[config.mk]
export PLATFORM = asap7
export DESIGN_NAME = mem_bist_sequencer
export DESIGN_NICKNAME = d
export VERILOG_FILES = /design/src/rtl/mem_bist_pkg.sv /design/src/rtl/mem_bist_cmp_pipe.sv /design/src/rtl/mem_bist_sequencer.sv
export SDC_FILE = /design/constraint.sdc
export NUM_CORES = 1
export LEC_CHECK = 0
export BUFFER_PORTS_ARGS = -buffer_cell BUFx2_ASAP7_75t_R
export CAP_MARGIN = 20
export CORE_AREA = 2 2 8.7 8.9
export CORNER = WC
export DETAILED_ROUTE_END_ITERATION = 10
export DIE_AREA = 0 0 10.7 10.9
export PLACE_DENSITY = 0.84
export SYNTH_ARGS = -nofsm -noshare
export SYNTH_HDL_FRONTEND = slang
export SYNTH_SLANG_ARGS = --single-unit
[constraint.sdc]
# times in ps, capacitances in fF
create_clock -name clock -period 560 [get_ports clock]
set_clock_uncertainty 20 [all_clocks]
set_input_delay 140 -clock clock [delete_from_list [all_inputs] [get_ports clock]]
set_output_delay 140 -clock clock [all_outputs]
set_load 5 [all_outputs]
[src/rtl/mem_bist_pkg.sv]
// Shared types and constants for the memory BIST sequencer and its compare pipe.
package mem_bist_pkg;

    typedef enum logic [2:0] {
        IDLE  = 3'd0,
        WR_P  = 3'd1,
        RD_P  = 3'd2,
        WR_N  = 3'd3,
        RD_N  = 3'd4,
        DRAIN = 3'd5,
        DONE  = 3'd6
    } bist_state_e;

    localparam logic [7:0] ERR_MAX = 8'd255;

    // Error counter increment that sticks at ERR_MAX instead of wrapping.
    function automatic logic [7:0] sat_inc(input logic [7:0] value);
        return (value == ERR_MAX) ? value : value + 8'd1;
    endfunction

endpackage

[src/rtl/mem_bist_cmp_pipe.sv]
// Read-compare pipe: carries {valid, expected[, addr]} for RD_LATENCY cycles and counts mismatches.
// With MEM_BIST_ERR_LOG_EN defined it also records address/data of the first mismatch.
module mem_bist_cmp_pipe
    import mem_bist_pkg::*;
#(
    parameter int ADDR_W     = 5,
    parameter int DATA_W     = 8,
    parameter int RD_LATENCY = 1
) (
    input  logic              clock,
    input  logic              reset,
    input  logic              clear,
    input  logic              rd_en,
    input  logic [DATA_W-1:0] exp_data,
`ifdef MEM_BIST_ERR_LOG_EN
    input  logic [ADDR_W-1:0] rd_addr,
    output logic [ADDR_W-1:0] fail_addr,
    output logic [DATA_W-1:0] fail_data,
`endif
    input  logic [DATA_W-1:0] mem_dout,
    output logic [7:0]        err_count
);

    logic              valid_q [RD_LATENCY];
    logic [DATA_W-1:0] exp_q   [RD_LATENCY];
    logic              mismatch;

    // The tail stage lines up with the cycle in which the memory presents the read data.
    assign mismatch = valid_q[RD_LATENCY-1] && (mem_dout != exp_q[RD_LATENCY-1]);

    always_ff @(posedge clock) begin
        if (reset) begin
            for (int i = 0; i < RD_LATENCY; i++) begin
                valid_q[i] <= 1'b0;
            end
            err_count <= 8'd0;
        end else begin
            valid_q[0] <= rd_en;
            for (int i = 1; i < RD_LATENCY; i++) begin
                valid_q[i] <= valid_q[i-1];
            end
            if (clear) begin
                err_count <= 8'd0;
            end else if (mismatch) begin
                err_count <= sat_inc(err_count);
            end
        end
    end

    always_ff @(posedge clock) begin
        exp_q[0] <= exp_data;
        for (int i = 1; i < RD_LATENCY; i++) begin
            exp_q[i] <= exp_q[i-1];
        end
    end

`ifdef MEM_BIST_ERR_LOG_EN
    logic [ADDR_W-1:0] addr_q [RD_LATENCY];
    logic              have_fail;

    always_ff @(posedge clock) begin
        addr_q[0] <= rd_addr;
        for (int i = 1; i < RD_LATENCY; i++) begin
            addr_q[i] <= addr_q[i-1];
        end
    end

    // Only the first mismatch of a run is kept; later ones leave the log untouched.
    always_ff @(posedge clock) begin
        if (reset || clear) begin
            have_fail <= 1'b0;
            fail_addr <= '0;
            fail_data <= '0;
        end else if (mismatch && !have_fail) begin
            have_fail <= 1'b1;
            fail_addr <= addr_q[RD_LATENCY-1];
            fail_data <= mem_dout;
        end
    end
`endif

endmodule

[src/rtl/mem_bist_sequencer.sv]
// March-test driver for a 2**ADDR_W x DATA_W memory: write P up, read P up, write ~P down, read ~P down.
// Define MEM_BIST_ERR_LOG_EN to add fail_addr/fail_data first-mismatch outputs.
module mem_bist_sequencer
    import mem_bist_pkg::*;
#(
    parameter int                ADDR_W     = 5,
    parameter int                DATA_W     = 8,
    parameter int                RD_LATENCY = 1,
    parameter logic [DATA_W-1:0] PATTERN    = 8'h55
) (
    input  logic              clock,
    input  logic              reset,
    input  logic              start,
    output logic [DATA_W-1:0] mem_data,
    output logic [ADDR_W-1:0] mem_addr,
    output logic              mem_rE,
    output logic              mem_wE,
    input  logic [DATA_W-1:0] mem_dout,
    output logic              busy,
    output logic              done,
    output logic              pass,
    output logic [7:0]        err_count,
`ifdef MEM_BIST_ERR_LOG_EN
    output logic [ADDR_W-1:0] fail_addr,
    output logic [DATA_W-1:0] fail_data,
`endif
    output logic [2:0]        state_dbg
);

    // start is a request with no ready: it is taken only while busy=0 (IDLE or DONE);
    // a start seen while busy is dropped, never queued.

    localparam int                LAT_W    = (RD_LATENCY > 1) ? $clog2(RD_LATENCY) : 1;
    localparam logic [LAT_W-1:0]  LAT_LAST = LAT_W'(RD_LATENCY - 1);
    localparam logic [ADDR_W-1:0] ADDR_MAX = '1;

    bist_state_e       state, state_nxt;
    logic [ADDR_W-1:0] addr_cnt, addr_nxt;
    logic              rd_tail, rd_tail_nxt;
    logic [LAT_W-1:0]  lat_cnt, lat_nxt;
    logic              start_ok;
    logic              wr_en;
    logic              rd_en;
    logic [DATA_W-1:0] wr_data;
    logic [DATA_W-1:0] exp_data;

    always_ff @(posedge clock) begin
        if (reset) begin
            state    <= IDLE;
            addr_cnt <= '0;
            rd_tail  <= 1'b0;
            lat_cnt  <= '0;
        end else begin
            state    <= state_nxt;
            addr_cnt <= addr_nxt;
            rd_tail  <= rd_tail_nxt;
            lat_cnt  <= lat_nxt;
        end
    end

    always_comb begin
        state_nxt   = state;
        addr_nxt    = addr_cnt;
        rd_tail_nxt = rd_tail;
        lat_nxt     = lat_cnt;
        start_ok    = 1'b0;
        wr_en       = 1'b0;
        rd_en       = 1'b0;
        wr_data     = '0;
        exp_data    = '0;

        case (state)
            IDLE, DONE: begin
                if (start) begin
                    start_ok  = 1'b1;
                    state_nxt = WR_P;
                    addr_nxt  = '0;
                end
            end

            WR_P: begin
                wr_en   = 1'b1;
                wr_data = PATTERN;
                if (addr_cnt == ADDR_MAX) begin
                    state_nxt = RD_P;
                    addr_nxt  = '0;
                end else begin
                    addr_nxt = addr_cnt + 1'b1;
                end
            end

            // After the last ascending read, RD_P idles RD_LATENCY cycles so the final
            // P compare retires before WR_N starts overwriting the array.
            RD_P: begin
                if (!rd_tail) begin
                    rd_en    = 1'b1;
                    exp_data = PATTERN;
                    if (addr_cnt == ADDR_MAX) begin
                        rd_tail_nxt = 1'b1;
                        lat_nxt     = '0;
                    end else begin
                        addr_nxt = addr_cnt + 1'b1;
                    end
                end else if (lat_cnt == LAT_LAST) begin
                    state_nxt   = WR_N;
                    rd_tail_nxt = 1'b0;
                    addr_nxt    = ADDR_MAX;
                end else begin
                    lat_nxt = lat_cnt + 1'b1;
                end
            end

            WR_N: begin
                wr_en   = 1'b1;
                wr_data = ~PATTERN;
                if (addr_cnt == '0) begin
                    state_nxt = RD_N;
                    addr_nxt  = ADDR_MAX;
                end else begin
                    addr_nxt = addr_cnt - 1'b1;
                end
            end

            RD_N: begin
                rd_en    = 1'b1;
                exp_data = ~PATTERN;
                if (addr_cnt == '0) begin
                    state_nxt = DRAIN;
                    lat_nxt   = '0;
                end else begin
                    addr_nxt = addr_cnt - 1'b1;
                end
            end

            DRAIN: begin
                if (lat_cnt == LAT_LAST) begin
                    state_nxt = DONE;
                end else begin
                    lat_nxt = lat_cnt + 1'b1;
                end
            end

            default: begin
                state_nxt = IDLE;
            end
        endcase
    end

    // Address and data are forced to zero whenever no access is in flight.
    assign mem_wE    = wr_en;
    assign mem_rE    = rd_en;
    assign mem_addr  = (wr_en || rd_en) ? addr_cnt : '0;
    assign mem_data  = wr_en ? wr_data : '0;

    assign busy      = (state != IDLE) && (state != DONE);
    assign done      = (state == DONE);
    assign pass      = done && (err_count == 8'd0);
    assign state_dbg = state;

    mem_bist_cmp_pipe #(
        .ADDR_W     (ADDR_W),
        .DATA_W     (DATA_W),
        .RD_LATENCY (RD_LATENCY)
    ) u_cmp_pipe (
        .clock     (clock),
        .reset     (reset),
        .clear     (start_ok),
        .rd_en     (rd_en),
        .exp_data  (exp_data),
`ifdef MEM_BIST_ERR_LOG_EN
        .rd_addr   (addr_cnt),
        .fail_addr (fail_addr),
        .fail_data (fail_data),
`endif
        .mem_dout  (mem_dout),
        .err_count (err_count)
    );

endmodule

* Word-level counts from Yosys, hierarchy flattened
Memory sizes are Yosys's and may differ from the RTL's. Cells that the tools add are included.
Storage, ports and cells: flip-flop bits (word level) 18, memory bits (writable) 9, input bits 11, output and inout bits 29, logic and storage cells 90, memories kept 2
Memory list:
- u_cmp_pipe.exp_q | words 1, bits a word 8, rd ports 1, clocked after memory_dff 0, wr ports 1, line mem_bist_cmp_pipe.sv:25 | logic [DATA_W-1:0] exp_q [RD_LATENCY];
- u_cmp_pipe.valid_q | words 1, bits a word 1, rd ports 1, clocked after memory_dff 0, wr ports 1, line mem_bist_cmp_pipe.sv:24 | logic valid_q [RD_LATENCY];
Operators by class: $add $sub $neg 4, equality and inequality tests 21, mux-type cells 39, bitwise gates (word level) 1, reduce and logical (&&, ||, !) cells 18
Operators with widths (count):
- $mux W5 | 8
- $pmux W8 S2 | 2
- $pmux W5 S5 | 1
- $mux W3 | 7
- $pmux W3 S6 | 1
- $mux W1 | 16
- $ne A2 B2 Y1 const B | 8
- $ne A3 B3 Y1 const B | 4
- $eq A3 B3 Y1 const B | 3
- $add A8 B1 Y8 const B | 1
- $eq A8 B8 Y1 const B | 1
- $logic_not A8 Y1 | 1
- $mux W8 | 1
- $ne A8 B8 Y1 | 1
- $mux W7 | 1
- $reduce_and A7 Y1 | 1
- $eq A3 B2 Y1 const B | 2
- $reduce_bool A3 Y1 | 2
- $reduce_or A2 Y1 | 3
- $add A5 B1 Y5 const B | 1
- $eq A5 B5 Y1 const B | 1
- $logic_not A5 Y1 | 1
- $reduce_and A5 Y1 | 1
- $reduce_bool A5 Y1 | 1
- other kinds (12) | 14

* Longest topological paths before layout
Gate-level depths: netlist of run 1.
depth after elaboration 5, depth in mapped cells 8

* Hierarchy
A second synthesis of run 1 with hierarchy kept.
Second synthesis, totals: cells, all modules 218, area, all modules 26.404 µm²
By module, submodules not included:
- mem_bist_sequencer | times used 1, cells each 146, area an instance 15.892 µm², sequential area each 2.624 µm²
- mem_bist_cmp_pipe | times used 1, cells each 72, area an instance 10.512 µm², sequential area each 4.957 µm²

* Worst setup path after synthesis of run 1
No wires, ideal clock.
path kind register to output, start register state[1], in the netlist state_dbg[1], end output port mem_addr[0], arrival 480.4 ps, required time 400.0 ps, setup slack -80.4 ps, stages on the path, launching flop included 8, buffers on the path 1, cell sequence DFFHQNx1 > BUFx2 > INVx1 > AND3x1 > AOI21x1 > INVx1 > NOR2x1 > NOR2x1
Between the ends: elaborated cells between the ends (all ways) 9, classes of those cells 4 x eq/ne; 3 x mux; 2 x reduce/logical
RTL lines:
- start: declaration | line mem_bist_sequencer.sv:37 | bist_state_e state, state_nxt;
- start signal: assignment | line mem_bist_sequencer.sv:54 | state <= state_nxt;
- $eq A3 B3 Y1 / $eq A3 B2 Y1 (equally long branches) | line mem_bist_sequencer.sv:72 | case (state)
- $pmux W1 S2 (*) | line mem_bist_sequencer.sv:72
- net mem_rE | line mem_bist_sequencer.sv:16 | output logic mem_rE,
- $logic_or A1 B1 Y1 (*) | line mem_bist_sequencer.sv:152 | assign mem_addr = (wr_en || rd_en) ? addr_cnt : '0;
- $mux W5 (*) | line mem_bist_sequencer.sv:152
- end: declaration | line mem_bist_sequencer.sv:15 | output logic [ADDR_W-1:0] mem_addr,
The timed path passes the listed nets; every way through them passes the cells marked *.

* Worst setup path after layout of run 1
start register state[1], in the netlist state_dbg[1], end output port mem_addr[3]
Between the ends: word-level cells in the longest chain between the ends 5, elaborated cells between the ends (all ways) 9, classes of those cells 4 x eq/ne; 3 x mux; 2 x reduce/logical
RTL lines (line):
- $eq A3 B2 Y1 / $eq A3 B1 Y1 (equally long branches) | mem_bist_sequencer.sv:72
- $reduce_or A2 Y1 (no line)
- $mux W1 | mem_bist_sequencer.sv:72
- $logic_or A1 B1 Y1 (*) | mem_bist_sequencer.sv:152
- $mux W5 (*) | mem_bist_sequencer.sv:152
Mark *: on every way between the ends. The rest lies on a longest branch, timed or not.

==> results of run 1 <==
where the power goes:
part           switching, mW  leakage (nW)  internal (mW)
Sequential           0.00124          52.0         0.0368
Combinational         0.0277           316         0.0231
Clock                 0.0103          4.71        0.00684
how the worst max path moves through the flow:
| stage | slack [ps] | endpoint | startpoint | cells after the start |
|---|---|---|---|---|
| after global placement | 35 | pass | state_dbg[0] | 5 |
| after CTS | 0.1 | pass | state_dbg[1] | 5 |
| after floorplan | -7 | mem_addr[0] | state_dbg[1] | 7 |
| after detailed placement | 34 | pass | state_dbg[0] | 5 |
| final | -10 | mem_addr[3] | state_dbg[1] | 8 |
| after global routing | -28 | mem_addr[3] | state_dbg[1] | 8 |
registers in the layout, summed over array words and instances, names as in the netlist:
register / flops
rd_tail: 1
state_dbg: 3
addr_cnt: 5
u_cmp_pipe.valid_q: 1
u_cmp_pipe.err_count: 8
u_cmp_pipe.exp_q: 2
layout make-up:
| class | instances | area (um2) | area share, % |
|---|---|---|---|
| flip-flops and latches | 20 | 5.83 | 21.7 |
| inverters | 28 | 1.33 | 4.93 |
| clock buffers | 4 | 0.335 | 1.25 |
| multi-input cells | 120 | 12.6 | 46.9 |
| well taps | 48 | 1.40 | 5.20 |
| repair buffers | 70 | 5.41 | 20.1 |
kinds of logic (layout without fill, tap and decap cells):
| family | Yosys count | in the layout | share of synthesized area, % |
|---|---|---|---|
| simple gates | 76 | 76 | 32.2 |
| xor+xnor | 4 | 4 | 3.00 |
| flops | 20 | 20 | 27.2 |
| compound gates | 40 | 40 | 22.1 |
| buf+inv | 49 | 102 | 15.5 |
stage by stage:
| stage | utilization, % | setup slack [ps] |
|---|---|---|
| floorplan | - | -6.63 |
| global placement | 57.3 | 34.9 |
| detailed placement | 57.3 | 33.9 |
| CTS | 61.0 | 0.101 |
| global route | 62.5 | -28.1 |
| finish | 62.5 | -9.70 |
cells in the final DEF (no fill, tap or decap), types with 6 or more instances in the layout:
cell / Yosys / layout
DFFHQNx1: 20 / 20
BUFx3: 2 / 13
OR3x1: 12 / 12
INVx1: 26 / 22
AO221x1: 7 / 7
AND3x1: 11 / 10
AOI21x1: 6 / 6
NOR2x1: 12 / 11
OA211x2: 7 / 7
NAND2x1: 17 / 17
BUFx2: 12 / 58
AND2x2: 10 / 10
AO21x1: 7 / 7
routing by layer:
metal,share of wire [%],GRT usage [%]
M6,0,0
M4,13,2.32
M3,44,9.00
M7,0,0
M5,2.3,1.22
M2,40,11.8
critical path, delay by kind of cell (launching register included):
kind,cells,cell delay (ps)
and+or+nand+nor,4,129
AOI/OAI and AO/OA,1,25
buffers and inverters,3,75
DFF,1,106
timing repair:
action                     in CTS  in global routing
pin swaps                       4                  4
setup buffers                  13                  6
resized for setup              18                  3
setup endpoints to repair       6                 11
==> results.yml, run 1 <==
yosys:
  synthTopCellsByArea: "DFFHQNx1 (27%), NAND2x1 (6.9%), INVx1 (5.3%), NOR2x1 (4.9%), OR3x1 (4.9%)"
  ys_ff_latch: 20
  synth_area_um2: 21.4
  syn_inst: 189
  synth_common_cells: "INVx1 (26), DFFHQNx1 (20), NAND2x1 (17)"
  netlist.area_leader.share_pct: 27.2
  ys_warn_count: 1
  avgSynthCellArea_um2: 0.113
  async_flop_share_pct: 0
  synth_cell_type_count: 28
  yosysMostFrequentCell: "INVx1"
  synth_fp_nets: 200
  synth_flop_cell: "DFFHQNx1"
  yosys.area.top_type: "DFFHQNx1"
  seq_area_frac_synth_pct: 27.2
floorplan:
  initial_core_util_pct: 49.8
  die_area_um2: 117
  die_y_um: 10.9
  die_x_um: 10.7
  rows: 24
  ioPinCount: 40
  core-area_um2: 43.0
hold_path:
  hold_depth: 2
  holdPathEnd: "state_dbg[1]"
  hold_path_class: "primary input to flip-flop"
  hp-start: "reset"
clocking:
  root_buffer: "BUFx2"
  cts_inserted_buffers: 3
  cts_tree: "done"
  clockBufferDepth: 2
  htree_num_levels: 1
  cts.clk_slew.worst_paths_ps: 56
  cts_hold_buf: 0
  worstSkewPairLatency_ps: 71
  clkSinkCount: 20
critical_path:
  r2r_cells: 8
  startpoint_type: "flip-flop"
  reg2reg_to: "addr_cnt[3]"
  crit_top_cell: "INVx2"
  reg2reg_slack_ps: 63
  cpPeakStageDelay_ps: 106
  path_cells: "NAND2x1 -> OR2x2 -> INVx2 -> AOI21x1 -> INVx2 -> NOR2x2 -> NOR2x1 -> BUFx3"
  worstSetupEndpointType: "primary output"
  reg2reg_from: "state_dbg[1]"
  cp.required_ps: 400
  slowest_stage: "DFFHQNx1"
  path_max_fanout: 5
  arrival_ps: 410
  path_class: "flip-flop to primary output"
timing:
  fmax_mhz: 1760
  fin_ws_ps: -9.70
  period_needed_ps: 570
  relSlewSlack_pct: 60.8
  finalSetupViolations: 5
  rsz0062_at_grt: "yes"
  maxSlewViolCount: 0
  tns_ps: -44.2
  fin_hold_ws_ps: 68.3
  tightest_slew_ps: 125
  finalHoldViolCount: 0
  finalCritPeriodShare_pct: 102
route:
  wl_per_cell_um: 1.67
  wl_um: 484
  via_count: 1828
  drc_errors: 0
  m2_length_um: 192
  firstDrtPassIters: 4
  wl_m4_um: 65
  antenna_left: 0
  dr_wl_m3_um: 215
  initialDrtViolationCount: 52
  viasPerCell: 6.30
global_route:
  grt_max_degree: 12
  grt_pass1_vias: 1606
  grt.total_usage_pct: 4.99
  grt_overflow_total: 0
  grt_pass1_wl_um: 760
pwr:
  total_leakage_power_nw: 373
  ir_drop_v: 0.00123
  total_power_mw: 0.106
  cellPowerDensity_nw_per_um2: 3950
layout:
  fin_cells: 290
  drive_gt1_share_pct: 46.3
  syn2layout_area_growth_pct: 25.7
  fillCellCount: 227
  antenna_cells: 0
  stdcell_area_um2: 26.9
  nets: 254
place:
  dp_hpwl_um: 375
  placed_cell_area_um2: 24.7
  place_congestion: 0.523
  numPortBuffers: 39
  placed_cells: 267
status:
  violations: "setup timing"
  status: "finished with violations"
job:
  max-cap-violations: 0
Power figures use the tool's default switching activity.
==> run 2: changes to the inputs <==
Settings changed: CORE_AREA 2 2 8.7 8.9 to 2 2 9.5 8.2, DIE_AREA 0 0 10.7 10.9 to 0 0 11.5 10.2, PLACE_DENSITY 0.84 to 0.71.
==> run 2 against run 1 <==
  * The run still ends with setup timing unresolved
  * Sequential share of layout area grew 0.32 points
  * Die area is 0.57% higher
  * Worst setup slack improved by 5.5 ps
  * Non-clock buffer count is 5 lower
  * Combinational power is 2% lower
  * Highest routed layer unchanged
==> results.yml, run 2 (synthesized netlist as in run 1, its figures left out) <==
status:
  status: "finished with violations"
  violations: "setup timing"
layout:
  antenna_cells: 0
  final_common_cell: "BUFx2"
  largest_register_ffs: 8
  drive_gt1_share_pct: 45.6
  nets: 249
  stdcell_area_um2: 26.5
  syn2layout_area_growth_pct: 23.8
  layout_common_cells: "BUFx2 (49), INVx1 (22), DFFHQNx1 (20)"
  regMostFlops: "u_cmp_pipe.err_count"
pwr:
  total_leakage_power_nw: 368
  ir_drop_v: 0.00133
  cellPowerDensity_nw_per_um2: 3930
  total_power_mw: 0.104
route:
  dr_wl_m3_um: 185
  m2_length_um: 220
  wl_per_cell_um: 1.72
  viasPerCell: 6.41
  drc_errors: 0
  initialDrtViolationCount: 57
  firstDrtPassIters: 4
  antenna_left: 0
  wl_um: 484
  wl_m4_um: 65
  via_count: 1801
timing:
  fmax_mhz: 1770
  tightest_slew_ps: 128
  finalHoldViolCount: 0
  period_needed_ps: 564
  finalSetupViolations: 6
  finalCritPeriodShare_pct: 101
  fin_ws_ps: -4.24
  maxSlewViolCount: 0
  tns_ps: -22.2
  relSlewSlack_pct: 60.1
  rsz0062_at_grt: "yes"
  fin_hold_ws_ps: 68.6
job:
  max-cap-violations: 0
floorplan:
  die_area_um2: 117
  initial_core_util_pct: 48.7
  ioPinCount: 40
  die_x_um: 11.5
  core-area_um2: 43.9
  die_y_um: 10.2
  rows: 22
critical_path:
  path_class: "flip-flop to primary output"
  worstSetupEndpointType: "primary output"
  cp.required_ps: 400
  arrival_ps: 404
  path_max_fanout: 8
  startpoint_type: "flip-flop"
place:
  numPortBuffers: 39
  place_ws_ps: 41.3
  dp_hpwl_um: 375
  placed_cell_area_um2: 24.5
  place_congestion: 0.541
global_route:
  grt_pass1_wl_um: 760
  grt_overflow_total: 0
  grt.total_usage_pct: 5.04
  grt_max_degree: 13
  grt_pass1_vias: 1493
clocking:
  cts_inserted_buffers: 3
  cts_tree: "done"
  cts.clk_slew.worst_paths_ps: 56
  htree_num_levels: 1
  clockBufferDepth: 2
  root_buffer: "BUFx2"
  worstSkewPairLatency_ps: 72
  clkSinkCount: 20
hold_path:
  hold_path_class: "primary input to flip-flop"
-- run 2: cell types whose count changed in the layout (fill, tap and decap cells not counted), sizes merged --
cell,delta
INV,+1
BUF,-6
-- run 2: final timing paths --
kind,from,end,slack (ps),depth (start not counted)
max reg2reg,state_dbg[1],addr_cnt[3],61,8
min,reset,state_dbg[1],69,2
max,state_dbg[2],mem_addr[0],-4,6
min reg2reg,u_cmp_pipe.err_count[4],u_cmp_pipe.err_count[4],72,1
-- run 2: area by class of cell --
class,instances,area [um2]
Clock buffer,3,0.219
Clock inverter,1,0.0729
Fill cell,231,17.4
Inverter,28,1.31
Multi-Input combinational cell,120,12.8
Sequential cell,20,5.83
Tap cell,44,1.28
Timing Repair Buffer,65,5.02
-- run 2: metrics by stage --
| step | std cells | util (%) |
|---|---|---|
| 2_1_floorplan | 189 | - |
| 3_3_place_gp | 262 | 55.7 |
| 3_5_place_dp | 262 | 55.7 |
| 4_1_cts | 276 | 59.4 |
| 5_1_grt | 281 | 60.4 |
| 6_report | 281 | 60.4 |
-- run 2: routing by layer --
metal	share of wire (%)	GRT usage (%)	vias to the layer above
M7	0	0	-
M6	0	0	0
M5	2.7	1.48	0
M4	13	2.54	15
M3	38	7.96	134
M2	45	12.7	920
M1	-	-	732
-- run 2: worst max-delay path: stages (launching register included) --
cell and delay, ps:
DFFHQNx1 114, BUFx3 44, BUFx2 45, AND2x4 41, NOR2x2 27, NOR2x1 20, BUFx3 39
-- run 2: power by group --
group	switching (mW)	internal (mW)	leakage (nW)	total, mW
clock	0.0110	0.00496	3.89	0.0159
combinational	0.0272	0.0226	312	0.0501
sequential	0.00128	0.0368	52.0	0.0381
-- run 2: what timing repair did --
action,4_1_cts,5_1_grt
setup endpoints to repair,7,14
pin swaps,2,4
cloned,0,0
hold buffers,0,0
setup buffers,10,5
resized for setup,18,5
==> run 3: changes to the inputs <==
Settings changed: CTS_BUF_LIST set to BUFx16f_ASAP7_75t_R, SETUP_SLACK_MARGIN set to 50.0.
==> run 3 against run 2 <==
  * The flow now finishes without violations
  * Clock power increased to 2.7 times the previous value
  * Non-clock buffer count fell by 1
  * Worst setup slack better by 20 ps
  * Design area increased by 7.6%
  * Fmax grew 3.6%
  * Register-to-register slack better by 19 ps
  * Critical endpoint is now mem_addr[4]
  * Combinational power rose by 8.6%
  * Routed wire length rose by 6.2%
==> results.yml, run 3 (synthesized netlist as in run 1, its figures left out) <==
status:
  status: "finished, final reports clean"
place:
  dp_hpwl_um: 401
  place_congestion: 0.547
  placed_cells: 261
  placed_cell_area_um2: 25.1
  numPortBuffers: 39
route:
  via_count: 1852
  viasPerCell: 6.61
  initialDrtViolationCount: 41
  antenna_left: 0
  wl_per_cell_um: 1.84
  wl_um: 514
  drc_errors: 0
  firstDrtPassIters: 4
global_route:
  top_usage_layer: "M2"
  grt_pass1_vias: 1721
  grt.total_usage_pct: 5.33
  grtUsagem3_pct: 10.4
  gr-usage-m2_pct: 11.7
  grt_max_degree: 13
  grt_pass1_wl_um: 822
  gr-usage-m4_pct: 2.94
  grt_overflow_total: 0
layout:
  nets: 248
  regMostFlops: "u_cmp_pipe.err_count"
  stdcell_area_um2: 28.5
  antenna_cells: 0
  multiInputGateArea_um2: 13.2
  final_common_cell: "BUFx2"
  fillCellCount: 238
  fin_cells: 280
  drive_gt1_share_pct: 48.3
  layout_common_cells: "BUFx2 (46), INVx1 (22), DFFHQNx1 (20)"
  syn2layout_area_growth_pct: 33.2
  largest_register_ffs: 8
  ff_latch_area_um2: 5.83
critical_path:
  worstSetupEndpointType: "primary output"
  path_max_fanout: 5
  cpLargestDelayFamily: "simple AND/OR/NAND/NOR gates"
  path_cells: "NAND2x1 -> OR2x2 -> INVx2 -> AOI21x1 -> INVx2 -> NOR2x2 -> NOR2x2 -> BUFx6f"
  cp.required_ps: 400
  cpPeakStageDelay_ps: 88
  slowest_stage: "DFFHQNx1"
  arrival_ps: 385
  path_class: "flip-flop to primary output"
  critPathBufInv: 3
  startpoint_type: "flip-flop"
pwr:
  switching_share_pct: 32.1
  p_switching_mw: 0.0435
  power_frac_clock_pct: 31.2
  ir_drop_v: 0.00253
  comb_power_share_pct: 40.2
  cellPowerDensity_nw_per_um2: 4750
  total_leakage_power_nw: 433
  internal-power_mw: 0.0915
  seqPwrFrac_pct: 28.6
  total_power_mw: 0.135
clocking:
  clkSinkCount: 20
  cts_inserted_buffers: 3
  root_buffer: "BUFx16f"
  htree_num_levels: 1
  clockBufferDepth: 2
  worstSkewPairLatency_ps: 50
  cts.clk_slew.worst_paths_ps: 15
  cts_tree: "done"
  cts_hold_buf: 0
floorplan:
  ioPinCount: 40
  die_area_um2: 117
  initial_core_util_pct: 48.7
  core-area_um2: 43.9
  die_x_um: 11.5
  die_y_um: 10.2
  rows: 22
timing:
  finalSetupViolations: 0
  relSlewSlack_pct: 61.2
  tightest_slew_ps: 124
  finalHoldViolCount: 0
  fmax_mhz: 1840
  maxSlewViolCount: 0
  tns_ps: 0
  period_needed_ps: 545
  finalCritPeriodShare_pct: 97.3
  rsz0062_at_grt: "yes"
  fin_hold_ws_ps: 74.7
hold_path:
  hold_path_class: "flip-flop to flip-flop"
job:
  max-cap-violations: 0
[run 3: layout make-up]
cell class                      count  share of cell area (%)
Clock buffer                        3                    3.37
Clock inverter                      1                   0.255
Inverter                           28                    4.80
Multi-Input combinational cell    120                    46.3
Sequential cell                    20                    20.4
Tap cell                           44                    4.50
Timing Repair Buffer               64                    20.3
[run 3: layer usage]
layer	vias to the layer above	wire length, um
M7	-	0
M6	0	0
M5	0	7
M4	16	75
M3	149	239
M2	957	191
M1	730	-
[run 3: metrics by stage]
step | setup slack, ps | utilization (%)
4_1_cts | 17.3 | 64.4
3_5_place_dp | 27.5 | 57.1
6_report | 15.3 | 64.9
3_3_place_gp | 36.2 | 57.1
5_1_grt | 3.84 | 64.9
2_1_floorplan | 49.1 | -
[run 3: power groups by stage]
stage                     Clock [mW]  Combinational, mW  Sequential, mW
after floorplan                    0             0.0454          0.0394
after global placement             0             0.0473          0.0394
after detailed placement           0             0.0484          0.0395
after CTS                     0.0426             0.0537          0.0387
after global routing          0.0440             0.0565          0.0388
final                         0.0423             0.0544          0.0387
[run 3: worst paths after layout]
kind | start | endpoint | slack (ps) | cells after the start
setup / recovery | state_dbg[0] | mem_addr[4] | 15 | 8
hold / removal | u_cmp_pipe.err_count[4] | u_cmp_pipe.err_count[4] | 75 | 1
setup reg to reg | u_cmp_pipe.err_count[1] | u_cmp_pipe.err_count[6] | 80 | 6
hold reg to reg | u_cmp_pipe.err_count[4] | u_cmp_pipe.err_count[4] | 75 | 1
[run 3: timing repair]
| action | CTS | global route |
|---|---|---|
| pin swaps | 9 | 2 |
| setup endpoints to repair | 12 | 16 |
| setup buffers | 13 | 2 |
| gates resized for setup | 43 | 5 |
[run 3: worst register-to-register path, delay by kind of cell (launching register included)]
family / cells / stage delay (ps)
AND/OR/NAND/NOR: 6 / 335
flip-flops: 1 / 105
